[src/rtl/cdb_arbiter.sv]
// cdb_arbiter: single-writer arbiter for the common data bus.
// The ALU and LSB completions are each buffered in a small circular FIFO.
// One head is granted per cycle onto a registered broadcast.
// Ties between the two heads normally go round-robin via last_grant.
// Optional feature macro: LSB_PRIORITY_EN. When it is defined, the LSB wins
// every tie and last_grant is still tracked but not consulted.
module cdb_arbiter #(
    parameter int DEPTH   = 2,
    parameter int ENTRY_W = 5
) (
    input  logic               clk_in,
    input  logic               rst_in,
    input  logic               rdy_in,
    input  logic               roll_back,
    input  logic               alu_valid,
    input  logic [31:0]        alu_result,
    input  logic [31:0]        alu_pc,
    input  logic [ENTRY_W-1:0] alu_entry,
    output logic               alu_ready,
    input  logic               lsb_valid,
    input  logic [31:0]        lsb_result,
    input  logic [ENTRY_W-1:0] lsb_entry,
    input  logic               lsb_store,
    output logic               lsb_ready,
    output logic               cdb_valid,
    output logic [31:0]        cdb_result,
    output logic [31:0]        cdb_pc,
    output logic [ENTRY_W-1:0] cdb_entry,
    output logic               cdb_src,
    output logic               cdb_store,
    output logic               err_overflow
);

    localparam int PTR_W = $clog2(DEPTH);
    localparam int CNT_W = PTR_W + 1;
    // Packed broadcast record: {result, pc, entry, store}
    localparam int E_W   = 32 + 32 + ENTRY_W + 1;

    // Index 0 is the ALU source, index 1 the LSB source (matches cdb_src).
    logic [1:0]            src_valid;
    logic [1:0][E_W-1:0]   src_data;
    logic [1:0]            src_ready;
    logic [1:0]            src_nonempty;
    logic [1:0]            enq;
    logic [1:0]            deq;
    logic [1:0][E_W-1:0]   head_data;

    logic                  accept;
    logic                  grant;
    logic                  win_lsb;

    logic                  last_grant_reg;   // 1 = LSB was granted last
    logic                  cdb_valid_reg;
    logic                  cdb_src_reg;
    logic [E_W-1:0]        bcast_reg;
    logic                  err_reg;

    assign src_valid   = {lsb_valid, alu_valid};
    assign src_data[0] = {alu_result, alu_pc, alu_entry, 1'b0};
    assign src_data[1] = {lsb_result, 32'd0, lsb_entry, lsb_store};

    // Nothing moves while paused or during a flush.
    assign accept = rdy_in && !roll_back;

    genvar gi;
    generate
        for (gi = 0; gi < 2; gi++) begin : g_fifo
            logic [E_W-1:0]   mem [DEPTH];
            logic [PTR_W-1:0] head_reg;
            logic [PTR_W-1:0] tail_reg;
            logic [CNT_W-1:0] cnt_reg;

            // Ready comes from the registered count only, so a same-cycle pop
            // frees its slot one cycle later.
            assign src_ready[gi]    = (cnt_reg < CNT_W'(DEPTH));
            assign src_nonempty[gi] = (cnt_reg != '0);
            assign enq[gi]          = src_valid[gi] && src_ready[gi] && accept;
            assign head_data[gi]    = mem[head_reg];

            // Entry storage; validity is tracked by the count, so no reset needed.
            always_ff @(posedge clk_in) begin
                if (enq[gi]) begin
                    mem[tail_reg] <= src_data[gi];
                end
            end

            // Pointer and occupancy update; a flush empties the FIFO.
            always_ff @(posedge clk_in or negedge rst_in) begin
                if (!rst_in) begin
                    head_reg <= '0;
                    tail_reg <= '0;
                    cnt_reg  <= '0;
                end else if (roll_back) begin
                    head_reg <= '0;
                    tail_reg <= '0;
                    cnt_reg  <= '0;
                end else if (rdy_in) begin
                    if (enq[gi]) begin
                        tail_reg <= tail_reg + PTR_W'(1);
                    end
                    if (deq[gi]) begin
                        head_reg <= head_reg + PTR_W'(1);
                    end
                    cnt_reg <= cnt_reg + CNT_W'(enq[gi]) - CNT_W'(deq[gi]);
                end
            end
        end
    endgenerate

    // Pick the winning head: a lone non-empty head wins, ties use the policy.
    always_comb begin
        win_lsb = 1'b0;
        case (src_nonempty)
            2'b10:   win_lsb = 1'b1;
`ifdef LSB_PRIORITY_EN
            2'b11:   win_lsb = 1'b1;
`else
            2'b11:   win_lsb = ~last_grant_reg;
`endif
            default: win_lsb = 1'b0;
        endcase
    end

    assign grant = accept && (src_nonempty != 2'b00);
    assign deq   = grant ? (win_lsb ? 2'b10 : 2'b01) : 2'b00;

    // Broadcast register, grant history and sticky overflow flag.
    always_ff @(posedge clk_in or negedge rst_in) begin
        if (!rst_in) begin
            cdb_valid_reg  <= 1'b0;
            cdb_src_reg    <= 1'b0;
            bcast_reg      <= '0;
            last_grant_reg <= 1'b1;
            err_reg        <= 1'b0;
        end else begin
            cdb_valid_reg <= grant;
            if (grant) begin
                bcast_reg      <= head_data[win_lsb];
                cdb_src_reg    <= win_lsb;
                last_grant_reg <= win_lsb;
            end
            if (accept && ((src_valid & ~src_ready) != 2'b00)) begin
                err_reg <= 1'b1;
            end
        end
    end

    assign alu_ready    = src_ready[0];
    assign lsb_ready    = src_ready[1];
    assign cdb_valid    = cdb_valid_reg;
    assign cdb_result   = bcast_reg[E_W-1 -: 32];
    assign cdb_pc       = bcast_reg[E_W-33 -: 32];
    assign cdb_entry    = bcast_reg[ENTRY_W:1];
    assign cdb_store    = bcast_reg[0];
    assign cdb_src      = cdb_src_reg;
    assign err_overflow = err_reg;

endmodule
[config.mk]
export PLATFORM = ihp-sg13g2
export DESIGN_NAME = cdb_arbiter
export DESIGN_NICKNAME = d
export VERILOG_FILES = /design/src/rtl/cdb_arbiter.sv
export SDC_FILE = /design/constraint.sdc
export NUM_CORES = 1
export LEC_CHECK = 0
export ABC_AREA = 1
export ABC_CLOCK_PERIOD_IN_PS = 1250
export BUFFER_PORTS_ARGS = -buffer_cell sg13g2_buf_4
export CAP_MARGIN = 30
export CORE_MARGIN = 25
export CORE_UTILIZATION = 57
export CTS_CLUSTER_DIAMETER = 60
export DETAILED_ROUTE_END_ITERATION = 6
export GPL_TIMING_DRIVEN = 0
export PLACE_DENSITY = 0.9
export SYNTH_ARGS = -nofsm -noshare
export SYNTH_HDL_FRONTEND = slang
export SYNTH_SLANG_ARGS = --single-unit
[constraint.sdc]
create_clock -name clk_in -period 1.25 [get_ports clk_in]
set_input_delay 0.125 -clock clk_in [delete_from_list [all_inputs] [get_ports clk_in]]
set_output_delay 0.125 -clock clk_in [all_outputs]
set_load 0.1 [all_outputs]
---- Yosys cells after proc, flatten, opt, wreduce, memory -nomap -nowiden ----
Memory sizes are Yosys's and may differ from the RTL's.
Index checks and enable logic that the tools add are counted.
storage, ports and cells
  flip-flop bits (word level) ............. 82
  RAM bits ................................ 214
  bits of input ports ..................... 113
  logic and storage cells ................. 75
  memories kept ........................... 2
cells by class
  add/subtract/negate cells ............... 8
  magnitude comparators ................... 3
  equal/unequal tests ..................... 2
  multiplexer cells ....................... 25
  bitwise operators ....................... 3
  reductions and logical operators ........ 21
memory list
  name           words  width  read ports  clocked after memory_dff  write ports  RTL line  RTL
  g_fifo[0].mem  2      69     1           0                         1            68        logic [E_W-1:0] mem [DEPTH];
  g_fifo[1].mem  2      38     1           0                         1            68
operator list
  operator                                                               number
  70-bit two-way mux                                                     2
  2-bit nonzero test                                                     9
  1-bit two-way mux                                                      16
  2-bit two-way mux                                                      6
  2-bit AND reduction                                                    4
  1-bit logical AND                                                      7
  1-bit adder (second input constant)                                    4
  2-bit by 1-bit adder with 2-bit output                                 2
  2-bit == test (second input constant)                                  2
  2-bit < comparator (second input constant)                             2
  2-bit by 1-bit subtractor with 2-bit output                            2
  2-bit bitwise AND                                                      1
  1-bit by 2-bit < comparator with 1-bit output (second input constant)  1
  2-bit NOT                                                              1
  1-bit one-hot mux with 2 select lines                                  1
  1-bit logical NOT                                                      1
  1-bit NOT                                                              1

---- Logic depth before layout (Yosys ltp) ----
Gate-level depths: netlist (run 1).
  word-level depth ........................ 8
  mapped depth ............................ 11
  depth with buffers taken out ............ 8

---- Least setup slack after synthesis (run 1) ----
Ideal clock, no wire load.
  path type ............................... register to register
  start point ............................. register g_fifo[0].cnt_reg[1]
  end point ............................... memory g_fifo[0].mem[1][37] (netlist name)
  arrival time ............................ 1281 ps
  data required time ...................... 1130 ps
  slack ................................... -151 ps
  cell stages (with the launch flop) ...... 8
  clock period less this slack ............ 1401 ps
  cell sequence ........................... dfrbpq_1 > inv_1 > nand3_1 > nor2_2 > buf_16 > buf_16 > nor2_2 > a21oi_2
between the ends
  cells in the longest elaborated chain, start to end .. 5
ends and longest elaborated chain
  item                                     RTL line  RTL
  from (decl)                              71        logic [CNT_W-1:0] cnt_reg;
  from (signal assigned)                   104       cnt_reg <= cnt_reg + CNT_W'(enq[gi]) - CNT_W'(deq[gi]);
  2-bit < comparator                       75        assign src_ready[gi] = (cnt_reg < CNT_W'(DEPTH));
  named net alu_ready                      19        output logic alu_ready,
  1-bit logical AND (2 in a row)           77        assign enq[gi] = src_valid[gi] && src_ready[gi] && accept;
  1-bit two-way mux                        82        if (enq[gi]) begin
  1-bit two-way mux (not written as such)  83        mem[tail_reg] <= src_data[gi];
  to (decl)                                68
The timed path passes the listed nets, and every way through them passes these cells.

---- Final worst setup path (run 1) ----
  start point ............................. input port roll_back
  end point ............................... register g_fifo[1].tail_reg
between the ends
  cells in the longest elaborated chain, start to end .. 5
ends and longest elaborated chain
  item                           RTL line  RTL
  from (decl)                    14        input logic roll_back,
  1-bit logical NOT              63        assign accept = rdy_in && !roll_back;
  1-bit logical AND              63
  1-bit logical AND              77
  2-bit nonzero test (no line)   -
  2-bit AND reduction (no line)  -
  to (signal assigned)           99        tail_reg <= tail_reg + PTR_W'(1);
  to (decl)                      70        logic [PTR_W-1:0] tail_reg;
Several ways; a longest one is shown, not always the timed one.
A chain may end at the register's enable or synchronous reset.

==> impl_summary.log, run 1 <==
[metrics] TritonCTS clock tree: built
[metrics] Die Footprint: 66650 um2
[metrics] number of max-fanout violations in the final report: 0
[metrics] post-place instance area: 29710 um2
[metrics] power after layout: 0.03639 W
[metrics] slowest cell on the critical path: sg13g2_buf_2
[metrics] Top cell by count, worst path: sg13g2_buf_1
[metrics] DRC errors left: 0
[metrics] CP cell instances: buf_4, inv_8, buf_2, nand2_2, inv_4, nand3_1, buf_4, buf_1, buf_1, buf_1, buf_1, buf_1, buf_1, buf_1, buf_1, buf_1, buf_1, buf_1, nand3_1, nand2_1
[metrics] Comb power frac: 26.8%
[metrics] number of iterations in the first detailed-routing pass: 5
[metrics] mux share of post-synthesis cell area: 0.8815%
[metrics] Skew-Pair Late Insertion Delay: 0.31 ns
[metrics] # IOs: 188
[metrics] Clock Skews: 0.008968 ns
[metrics] CP max stage delay: 0.14 ns
[metrics] Chip Height: 258.2 um
[metrics] clock slew at the register clock pins of the worst setup and hold paths: 0.03 ns
[metrics] GPL Wtd Cong: 0.5386
[metrics] critical path arrival: 1.66 ns
[metrics] number of violations of the max-capacitance limit: 0
[metrics] Post-Syn Area: 24700 um2
[metrics] biggest area consumer among synthesized cells: sg13g2_dfrbpq_1
[metrics] required time reported for the critical path endpoint: 1.43 ns
[metrics] pre-CTS setup slack: -1.198 ns
[metrics] highest metal layer used by the detailed router: Metal5
[metrics] Tapcell Cnt: 0
[metrics] Bufs on Longest Clock Path: 3
[metrics] Max-slew headroom: 87.23%
[metrics] gate family responsible for the most delay along the worst path: buffers and inverters
[metrics] count of buffer and inverter cells on the critical path: 16
[metrics] proportion of total power due to net switching: 30.21%
[metrics] final critical delay including setup and external delays: 1.484 ns
[metrics] clock tree sinks: 296
[metrics] reported net switching power: 0.01100 W
[metrics] setup slack after layout: -0.2343 ns
[metrics] internal power: 0.02540 W
[metrics] final count of negative-setup-slack endpoints: 109
[metrics] overall routed net length: 81.59 mm
[metrics] core outline area: 42330 um2
[metrics] failing checks: setup timing
[metrics] routed length on Metal2: 38.77 mm
[metrics] yosys synthesis warning count: 1
[metrics] fraction of layout cells with a size suffix above 1: 28.09%
[metrics] Synth top area share: 58.71%
[metrics] Metal4 wire len: 12.86 mm
[metrics] list of most frequent post-synthesis cells: sg13g2_dfrbpq_1, sg13g2_o21ai_1, sg13g2_nand2_1
[metrics] leakage power total: 879.9 nW
[metrics] part of the power in the clock network: 23.2%
[metrics] classification of the worst setup path: input port to register
[metrics] routed vias/inst: 6.784
[metrics] width of the chip: 258.2 um
[metrics] type of destination of the critical path: register
[metrics] number of antenna-violating nets in the routed design: 0
[metrics] final period utilization: 118.7%
[metrics] fraction of power consumed by sequential logic: 50.0%
[metrics] Hold/Removal Path Class: input port to register
[metrics] total CTS buffers: 48
[metrics] simple-gate area share of the yosys netlist: 16.38%
[metrics] count of unique library cells instantiated by Yosys: 25
[metrics] number of buffers added on ports: 187
[metrics] via count of the first global-routing pass: 12810
[metrics] main combinational cell family by area after synthesis: simple AND/OR/NAND/NOR gates
[metrics] initial core utilization: 58.35%
[metrics] standard-cell row count: 54
[metrics] share of synthesized area occupied by flip-flops and latches: 58.71%
[metrics] peak ir drop on the vdd network: 0.01655 V
[metrics] post-synthesis to final-layout area growth: 42.68%
[metrics] CP Max Fanout: 8
[metrics] number of nets at the end of the flow: 2171
[metrics] number of levels in the clock H-tree: 3
[metrics] cell types occupying the most area after synthesis: sg13g2_dfrbpq_1, sg13g2_o21ai_1, sg13g2_nand2_1
[metrics] slew at the pin closest to its max-slew limit: 0.3202 ns
[metrics] wire length of the first global-routing pass: 104.5 mm
[metrics] startpoint class of the critical path: input port
[metrics] share of the synthesized area in compound gates (AO/OA/AOI/OAI): 15.18%
[metrics] most used standard cell by instance count after synthesis: sg13g2_dfrbpq_1
[metrics] summed area of non-filler cells in the final layout: 35240 um2
[metrics] result of the run: finished with violations
[metrics] maximum clock rate: 673.7 MHz
[metrics] setup repair after global routing missed its margin: yes
[metrics] largest net degree at the start of global routing: 9
[metrics] number of diodes: 0
[metrics] total congestion overflow after global routing: 0
[metrics] xor/xnor cell area share of the yosys netlist: 0%
[metrics] max-slew violation count: 0
[metrics] drt initial violations: 1685
[metrics] average wire per cell in the routed design: 39.51 um
[metrics] power density over the cells: 1033 nW/um2
[metrics] hold violation total from the final report: 0
[metrics] via count: 14010
[metrics] prevailing post-synth register cell: sg13g2_dfrbpq_1
[metrics] routed wl Metal3: 29.70 mm
[metrics] Avg Inst Size Synth: 17.95 um2
[metrics] clock root buffer master: sg13g2_buf_8
[metrics] total half-perimeter wirelength after legalization and detailed placement: 46.22 mm
[metrics] total routing resource utilization after global routing: 14.09%
[metrics] count of mapped cells out of synthesis: 1376
[metrics] number of flip-flops under the largest register name: 214
[metrics] post-synthesis register bit count: 296
[metrics] Fill cells: 1129
[metrics] number of antenna violations at the first check in global routing: 0
==> final timing paths <==
check	from	slack, ns	end	cells past startpoint
max	roll_back	-0.23	g_fifo[1].tail_reg$_DFFE_PN0P_	20
min	lsb_entry[4]	0.02	g_fifo[1].mem[0][5]$_DFFE_PP_	3
max reg2reg	g_fifo[1].cnt_reg[1]$_DFFE_PN0P_	-0.22	g_fifo[1].tail_reg$_DFFE_PN0P_	16
min reg2reg	g_fifo[0].mem[0][7]$_DFFE_PP_	0.29	g_fifo[0].mem[0][7]$_DFFE_PP_	2
max in group asynchronous	rst_in	0.18	bcast_reg[3]$_DFFE_PN0P_	5
min in group asynchronous	rst_in	0.36	g_fifo[1].head_reg$_DFFE_PN0P_	3
==> power groups by stage <==
stage          Sequential, W  Combinational, W  Clock (W)
3_5_place_dp          0.0179           0.00855          0
6_report              0.0182           0.00975    0.00843
2_1_floorplan         0.0210           0.00269          0
3_3_place_gp          0.0178           0.00823          0
4_1_cts               0.0179           0.00890    0.00817
5_1_grt               0.0183            0.0101    0.00867
==> worst register-to-register path, stage delays in order, from the launching register on <==
cell	delay, ns
sg13g2_dfrbpq_2	0.20
sg13g2_inv_4	0.03
sg13g2_nand3_1	0.05
sg13g2_buf_4	0.10
sg13g2_buf_1	0.07
sg13g2_buf_1	0.07
sg13g2_buf_1	0.06
sg13g2_buf_1	0.07
sg13g2_buf_1	0.07
sg13g2_buf_1	0.07
sg13g2_buf_1	0.07
sg13g2_buf_1	0.07
sg13g2_buf_1	0.06
sg13g2_buf_1	0.06
sg13g2_buf_1	0.07
sg13g2_nand3_1	0.11
sg13g2_nand2_1	0.10
==> area by class of cell <==
cell class / instances / area, um2 / share of cell area [%]
Buffer: 90 / 1758 / 4.989
Clock buffer: 51 / 2096 / 5.947
Clock inverter: 6 / 36.29 / 0.1030
Inverter: 123 / 725.8 / 2.059
Multi-Input combinational cell: 865 / 8134 / 23.08
Sequential cell: 296 / 14510 / 41.17
Tie cell: 214 / 1553 / 4.407
Timing Repair Buffer: 420 / 6428 / 18.24
==> layout by cell type, fill, tap and decap left out, drive strengths merged <==
cell         Yosys  layout
buf             91     489
dfrbpq         296     296
tiehi            1     214
o21ai          185     185
nand2          182     182
a21oi          176     176
inv            123     129
nor2           111     111
nand2b          79      79
dlygate4sd3      0      72
nor2b           68      68
nand3           38      38
mux2            12      12
a22oi           12      12
a21o             1       1
nand3b           1       1
==> per-layer routing <==
metal   track usage (%)  up-vias
Metal5                0        -
Metal4            2.885       35
Metal3            18.71     1363
Metal2            37.05     6742
Metal1                -     5868
==> metrics by stage <==
stage                     utilization (%)  instances  hold WS [ns]   TNS [ns]
after floorplan                         -       1589        0.2220          0
after global placement              68.43       1776        0.2744     -3.952
after detailed placement            70.19       1879        0.2799    -185.54
after CTS                           79.69       2034     0.0009833  -0.004269
after global routing                83.26       2065     -0.005687     -11.38
final                               83.26       2065       0.02500     -8.148
==> cell families after synthesis <==
family,count (synthesis)
compound gates,374
buf+inv,214
flops,296
mux,12
other cells,1
simple gates,479
==> repair_timing <==
action                                  CTS  global route
gates resized for setup                 141           155
hold buffers                             64             8
endpoints found under the setup margin  273           258
endpoints found under the hold margin    76             9
pin swaps                                13            47
setup buffers                            36            31
No activity file was read; power rests on OpenSTA's default activity.
==> run 2, diff against run 1 <==
--- a/config.mk
+++ b/config.mk
@@ -15,6 +15,7 @@
 export DETAILED_ROUTE_END_ITERATION = 6
 export GPL_TIMING_DRIVEN = 0
 export PLACE_DENSITY = 0.9
+export REMOVE_ABC_BUFFERS = 1
 export SYNTH_ARGS = -nofsm -noshare
 export SYNTH_HDL_FRONTEND = slang
 export SYNTH_SLANG_ARGS = --single-unit
==> impl_summary.log, run 2 (synthesis results as in run 1) <==
[metrics] failing checks: setup timing
[metrics] flip-flop and latch area: 14510 um2
[metrics] clock root buffer master: sg13g2_buf_8
[metrics] non-filler instance count after layout: 1984
[metrics] count of cells along the worst hold path: 3
[metrics] clock tree sinks: 296
[metrics] internal reg-to-reg setup slack: -0.009 ns
[metrics] endpoint of the lowest-slack register-to-register path: bcast_reg[35]$_DFFE_PN0P_
[metrics] required time reported for the critical path endpoint: 1.38 ns
[metrics] Worst Reg-to-Reg Cells: 5
[metrics] final count of negative-setup-slack endpoints: 1
[metrics] average wire per cell in the routed design: 32.05 um
[metrics] setup slack after layout: -0.009473 ns
[metrics] startpoint class of the critical path: register
[metrics] slew at the pin closest to its max-slew limit: 0.3304 ns
[metrics] total half-perimeter wirelength after legalization and detailed placement: 40.46 mm
[metrics] via count of the first global-routing pass: 11840
[metrics] number of max-fanout violations in the final report: 0
[metrics] Max-slew headroom: 86.82%
[metrics] Tapcell Cnt: 0
[metrics] number of nets at the end of the flow: 2091
[metrics] largest net degree at the start of global routing: 9
[metrics] worst min-delay path endpoint: g_fifo[1].mem[1][4]$_DFFE_PP_
[metrics] drt initial violations: 905
[metrics] via count: 12030
[metrics] post-route worst hold slack: 0.01639 ns
[metrics] number of placed cells counting well taps: 1835
[metrics] number of antenna violations at the first check in global routing: 0
[metrics] max-slew violation count: 0
[metrics] standard-cell row count: 54
[metrics] DRC errors left: 0
[metrics] final period utilization: 100.8%
[metrics] total CTS buffers: 47
[metrics] clock slew at the register clock pins of the worst setup and hold paths: 0.03 ns
[metrics] HP Start: lsb_entry[3]
[metrics] GPL Wtd Cong: 0.5489
[metrics] Skew-Pair Late Insertion Delay: 0.31 ns
[metrics] commonest non-fill, non-tap cell in the layout: sg13g2_dfrbpq_1
[metrics] number of levels in the clock H-tree: 3
[metrics] Fill cells: 1423
[metrics] TritonCTS clock tree: built
[metrics] most used cells in the layout excluding fill and tap cells: sg13g2_dfrbpq_1, sg13g2_buf_4, sg13g2_tiehi, sg13g2_o21ai_1, sg13g2_nand2_1
[metrics] area taken by multi-input logic gates: 8041 um2
[metrics] initial core utilization: 58.35%
[metrics] Clock Skews: 0.006557 ns
[metrics] number of flip-flops under the largest register name: 214
[metrics] Reg2Reg Launch Point: g_fifo[0].head_reg$_DFFE_PN0P_
[metrics] type of destination of the critical path: register
[metrics] overall routed net length: 63.59 mm
[metrics] core outline area: 42330 um2
[metrics] final critical delay including setup and external delays: 1.259 ns
[metrics] CP Max Fanout: 8
[metrics] leakage power total: 926.2 nW
[metrics] Die Footprint: 66650 um2
[metrics] number of buffers added on ports: 187
[metrics] hold violation total from the final report: 0
[metrics] Chip Height: 258.2 um
[metrics] maximum clock rate: 794.0 MHz
[metrics] # IOs: 188
[metrics] fraction of layout cells with a size suffix above 1: 24.85%
[metrics] width of the chip: 258.2 um
[metrics] wire length of the first global-routing pass: 90.84 mm
[metrics] Hold/Removal Path Class: input port to register
[metrics] classification of the worst setup path: register to register
[metrics] total congestion overflow after global routing: 0
[metrics] total routing resource utilization after global routing: 11.88%
[metrics] pre-CTS setup slack: -1.098 ns
[metrics] peak ir drop on the vdd network: 0.02190 V
[metrics] critical path arrival: 1.39 ns
[metrics] number of violations of the max-capacitance limit: 0
[metrics] number of iterations in the first detailed-routing pass: 5
[metrics] Bufs on Longest Clock Path: 3
[metrics] result of the run: finished with violations
[metrics] routed vias/inst: 6.061
[metrics] number of diodes: 0
[metrics] number of antenna-violating nets in the routed design: 0
[metrics] post-synthesis to final-layout area growth: 33.85%
[metrics] power density over the cells: 1058 nW/um2
## run 2: changes by cell type in the layout (fill, tap and decap cells not counted), sizes merged
cell / change
dlygate4sd3: +6
buf: -87
## run 2: layer usage
layer	wire length, um	share of wire (%)	up-vias	track usage [%]
Metal3	25790	41	553	17.44
Metal5	4	0.0063	-	0
Metal4	4285	6.7	2	0.8740
Metal1	-	-	5715	-
Metal2	33510	53	5755	30.67
## run 2: worst max-delay path by stage
stage	cells past startpoint	start	to	slack, ns
floorplan	4	g_fifo[0].cnt_reg[1]$_DFFE_PN0P_	g_fifo[0].mem[1][0]$_DFFE_PP_	-2.38
global placement	7	roll_back	g_fifo[0].mem[1][6]$_DFFE_PP_	-3.20
detailed placement	14	roll_back	g_fifo[0].mem[1][11]$_DFFE_PP_	-1.10
CTS	9	g_fifo[1].cnt_reg[1]$_DFFE_PN0P_	g_fifo[1].mem[1][23]$_DFFE_PP_	-0.01
global route	5	g_fifo[0].head_reg$_DFFE_PN0P_	bcast_reg[35]$_DFFE_PN0P_	-0.07
finish	5	g_fifo[0].head_reg$_DFFE_PN0P_	bcast_reg[35]$_DFFE_PN0P_	-0.009
## run 2: stage by stage
stage          setup TNS (ns)  cell area, um2  util (%)  power [W]
3_3_place_gp          -681.62           27480     64.91    0.02588
5_1_grt               -0.4883           33060     78.11    0.03589
3_5_place_dp          -159.75           28560     67.49    0.02619
6_report            -0.009473           33060     78.11    0.03496
2_1_floorplan         -424.14           24760         -    0.02365
4_1_cts              -0.01461           32500     76.79    0.03440
## run 2: worst max-delay path, stage by stage (launching register included)
cell	delay [ns]
sg13g2_dfrbpq_2	0.21
sg13g2_buf_4	0.12
sg13g2_buf_1	0.15
sg13g2_buf_1	0.23
sg13g2_o21ai_1	0.17
sg13g2_o21ai_1	0.21
## run 2: cell type report
class | count | share of cell area, %
Clock inverter | 6 | 0.1098
Inverter | 123 | 2.135
Clock buffer | 49 | 6.130
Timing Repair Buffer | 431 | 18.71
Sequential cell | 296 | 43.89
Tie cell | 214 | 4.698
Multi-Input combinational cell | 865 | 24.32
## run 2: timing repair
action / CTS / global route
hold endpoints to repair: 85 / 5
pin swaps: 5 / 11
setup buffers: 10 / 11
endpoints found under the setup margin: 285 / 216
gates resized for setup: 167 / 70
hold buffers: 73 / 5
## run 2: power by group
group	switching [W]	internal [W]
Clock	0.00288	0.00518
Combinational	0.00588	0.00303
Sequential	0.00121	0.0168
==> run 3, diff against run 2 <==
--- a/config.mk
+++ b/config.mk
@@ -6,7 +6,7 @@
 export NUM_CORES = 1
 export LEC_CHECK = 0
 export ABC_AREA = 1
-export ABC_CLOCK_PERIOD_IN_PS = 1250
+export ABC_CLOCK_PERIOD_IN_PS = 1300
 export BUFFER_PORTS_ARGS = -buffer_cell sg13g2_buf_4
 export CAP_MARGIN = 30
 export CORE_MARGIN = 25
@@ -14,7 +14,7 @@
 export CTS_CLUSTER_DIAMETER = 60
 export DETAILED_ROUTE_END_ITERATION = 6
 export GPL_TIMING_DRIVEN = 0
-export PLACE_DENSITY = 0.9
+export PLACE_DENSITY = 0.8
 export REMOVE_ABC_BUFFERS = 1
 export SYNTH_ARGS = -nofsm -noshare
 export SYNTH_HDL_FRONTEND = slang
==> constraint.sdc (replaced) <==
create_clock -name clk_in -period 1.3 [get_ports clk_in]
set_input_delay 0.13 -clock clk_in [delete_from_list [all_inputs] [get_ports clk_in]]
set_output_delay 0.13 -clock clk_in [all_outputs]
set_load 0.1 [all_outputs]
==> impl_summary.log, run 3 (synthesis results as in run 1) <==
[metrics] Hold/Removal Path Class: input port to register
[metrics] area taken by multi-input logic gates: 8032 um2
[metrics] initial core utilization: 58.35%
[metrics] post-synthesis to final-layout area growth: 31.43%
[metrics] standard-cell row count: 54
[metrics] clock tree sinks: 296
[metrics] number of violations of the max-capacitance limit: 0
[metrics] startpoint class of the critical path: register
[metrics] max-slew violation count: 0
[metrics] required time reported for the critical path endpoint: 1.47 ns
[metrics] number of levels in the clock H-tree: 3
[metrics] launch point of the critical path: g_fifo[1].cnt_reg[1]$_DFFE_PN0P_
[metrics] count of cells along the worst hold path: 3
[metrics] via count of the first global-routing pass: 11250
[metrics] final critical delay including setup and external delays: 1.257 ns
[metrics] Bufs on Longest Clock Path: 3
[metrics] number of diodes: 0
[metrics] fraction of layout cells with a size suffix above 1: 24.85%
[metrics] Skew-Pair Late Insertion Delay: 0.31 ns
[metrics] drt initial violations: 654
[metrics] result of the run: finished, final reports clean
[metrics] commonest non-fill, non-tap cell in the layout: sg13g2_dfrbpq_1
[metrics] total half-perimeter wirelength after legalization and detailed placement: 39.60 mm
[metrics] number of nets at the end of the flow: 2062
[metrics] count of buffer and inverter cells on the critical path: 5
[metrics] total congestion overflow after global routing: 0
[metrics] slowest cell on the critical path: sg13g2_dfrbpq_2
[metrics] core outline area: 42330 um2
[metrics] Clock Skews: 0.008573 ns
[metrics] summed area of non-filler cells in the final layout: 32460 um2
[metrics] overall routed net length: 54.04 mm
[metrics] post-route worst hold slack: 0.01835 ns
[metrics] most utilized layer in the global route result: Metal2
[metrics] clock slew at the register clock pins of the worst setup and hold paths: 0.03 ns
[metrics] Fill cells: 1660
[metrics] Metal4 layer usage reported by global route: 0.09200%
[metrics] post-route core utilization: 76.69%
[metrics] number of flip-flops under the largest register name: 214
[metrics] post-place instance area: 28580 um2
[metrics] Worst Reg-to-Reg Cells: 8
[metrics] total routing resource utilization after global routing: 10.64%
[metrics] Metal2 Usage GRT: 26.67%
[metrics] DRC errors left: 0
[metrics] endpoint of the lowest-slack register-to-register path: g_fifo[1].mem[0][36]$_DFFE_PP_
[metrics] Reg2Reg Launch Point: g_fifo[1].cnt_reg[1]$_DFFE_PN0P_
[metrics] final count of negative-setup-slack endpoints: 0
[metrics] internal reg-to-reg setup slack: 0.04 ns
[metrics] via count: 10900
[metrics] gate family responsible for the most delay along the worst path: buffers and inverters
[metrics] slew at the pin closest to its max-slew limit: 0.3196 ns
[metrics] # IOs: 188
[metrics] Tapcell Cnt: 0
[metrics] CP max stage delay: 0.20 ns
[metrics] largest net degree at the start of global routing: 9
[metrics] total CTS buffers: 47
[metrics] hold violation total from the final report: 0
[metrics] Die Footprint: 66650 um2
[metrics] width of the chip: 258.2 um
[metrics] routed vias/inst: 5.571
[metrics] CP cell instances: inv_1, nand3_1, inv_1, nand2_2, buf_4, buf_2, buf_4, o21ai_1
[metrics] number of max-fanout violations in the final report: 0
[metrics] worst min-delay path endpoint: g_fifo[1].mem[1][6]$_DFFE_PP_
[metrics] TritonCTS clock tree: built
[metrics] power after layout: 0.03302 W
[metrics] clock root buffer master: sg13g2_buf_8
[metrics] power density over the cells: 1017 nW/um2
[metrics] leakage power total: 914.3 nW
[metrics] number of antenna violations at the first check in global routing: 0
[metrics] Chip Height: 258.2 um
[metrics] number of buffers added on ports: 187
[metrics] Max-slew headroom: 87.26%
[metrics] type of destination of the critical path: register
[metrics] average wire per cell in the routed design: 27.63 um
[metrics] CP Max Fanout: 8
[metrics] Metal3 Resource Use GR: 16.81%
[metrics] GPL Wtd Cong: 0.5534
[metrics] critical path arrival: 1.42 ns
[metrics] HP Start: lsb_result[0]
[metrics] number of iterations in the first detailed-routing pass: 5
[metrics] maximum clock rate: 795.3 MHz
[metrics] wire length of the first global-routing pass: 81.58 mm
[metrics] final period utilization: 96.72%
[metrics] flip-flop and latch area: 14510 um2
[metrics] classification of the worst setup path: register to register
[metrics] most used cells in the layout excluding fill and tap cells: sg13g2_dfrbpq_1, sg13g2_buf_4, sg13g2_tiehi, sg13g2_o21ai_1, sg13g2_nand2_1
[metrics] number of antenna-violating nets in the routed design: 0
[metrics] peak ir drop on the vdd network: 0.01665 V
## run 3: repair_timing
action	CTS	global route
setup buffers	10	5
pin swaps	6	6
gates resized for setup	136	71
endpoints found under the hold margin	61	0
hold buffers	56	0
setup endpoints to repair	264	219
## run 3: worst max-delay path by stage
stage	endpoint	depth (start not counted)
2_1_floorplan	g_fifo[0].mem[1][0]$_DFFE_PP_	4
3_3_place_gp	g_fifo[0].mem[1][5]$_DFFE_PP_	7
3_5_place_dp	g_fifo[0].mem[1][21]$_DFFE_PP_	14
4_1_cts	g_fifo[0].mem[0][26]$_DFFE_PP_	9
5_1_grt	g_fifo[1].mem[0][36]$_DFFE_PP_	8
6_report	g_fifo[1].mem[0][36]$_DFFE_PP_	8
## run 3: cell type report
type                    count  share of cell area [%]
inverters                 123                   2.163
clock inverters             7                  0.1230
repair buffers            402                   17.24
multi-input cells         865                   24.74
clock buffers              49                   6.243
tie cells                 214                   4.785
flip-flops and latches    296                   44.70
## run 3: power by group
part           switching (W)  internal (W)
clock network        0.00266       0.00498
registers            0.00105        0.0161
logic                0.00536       0.00285
total                0.00907        0.0240
## run 3: tightest hold or removal path: stages
cell and delay [ns]:
sg13g2_buf_4 0.06, sg13g2_inv_1 0.04, sg13g2_a21oi_1 0.06
## run 3: metal layers
layer | vias up | wire length [um] | share of wire (%)
Metal3 | 262 | 23550 | 44
Metal1 | 5637 | - | -
Metal2 | 4998 | 28930 | 54
Metal5 | - | 0 | 0
Metal4 | 0 | 1556 | 2.9
## run 3: stage by stage
stage	worst slack (ns)	setup TNS (ns)	instances
6_report	0.04266	0	1956
5_1_grt	-0.03987	-0.2587	1956
4_1_cts	0.0004785	0	1954
3_5_place_dp	-1.102	-154.05	1837
3_3_place_gp	-3.195	-683.70	1685
2_1_floorplan	-2.326	-409.69	1498
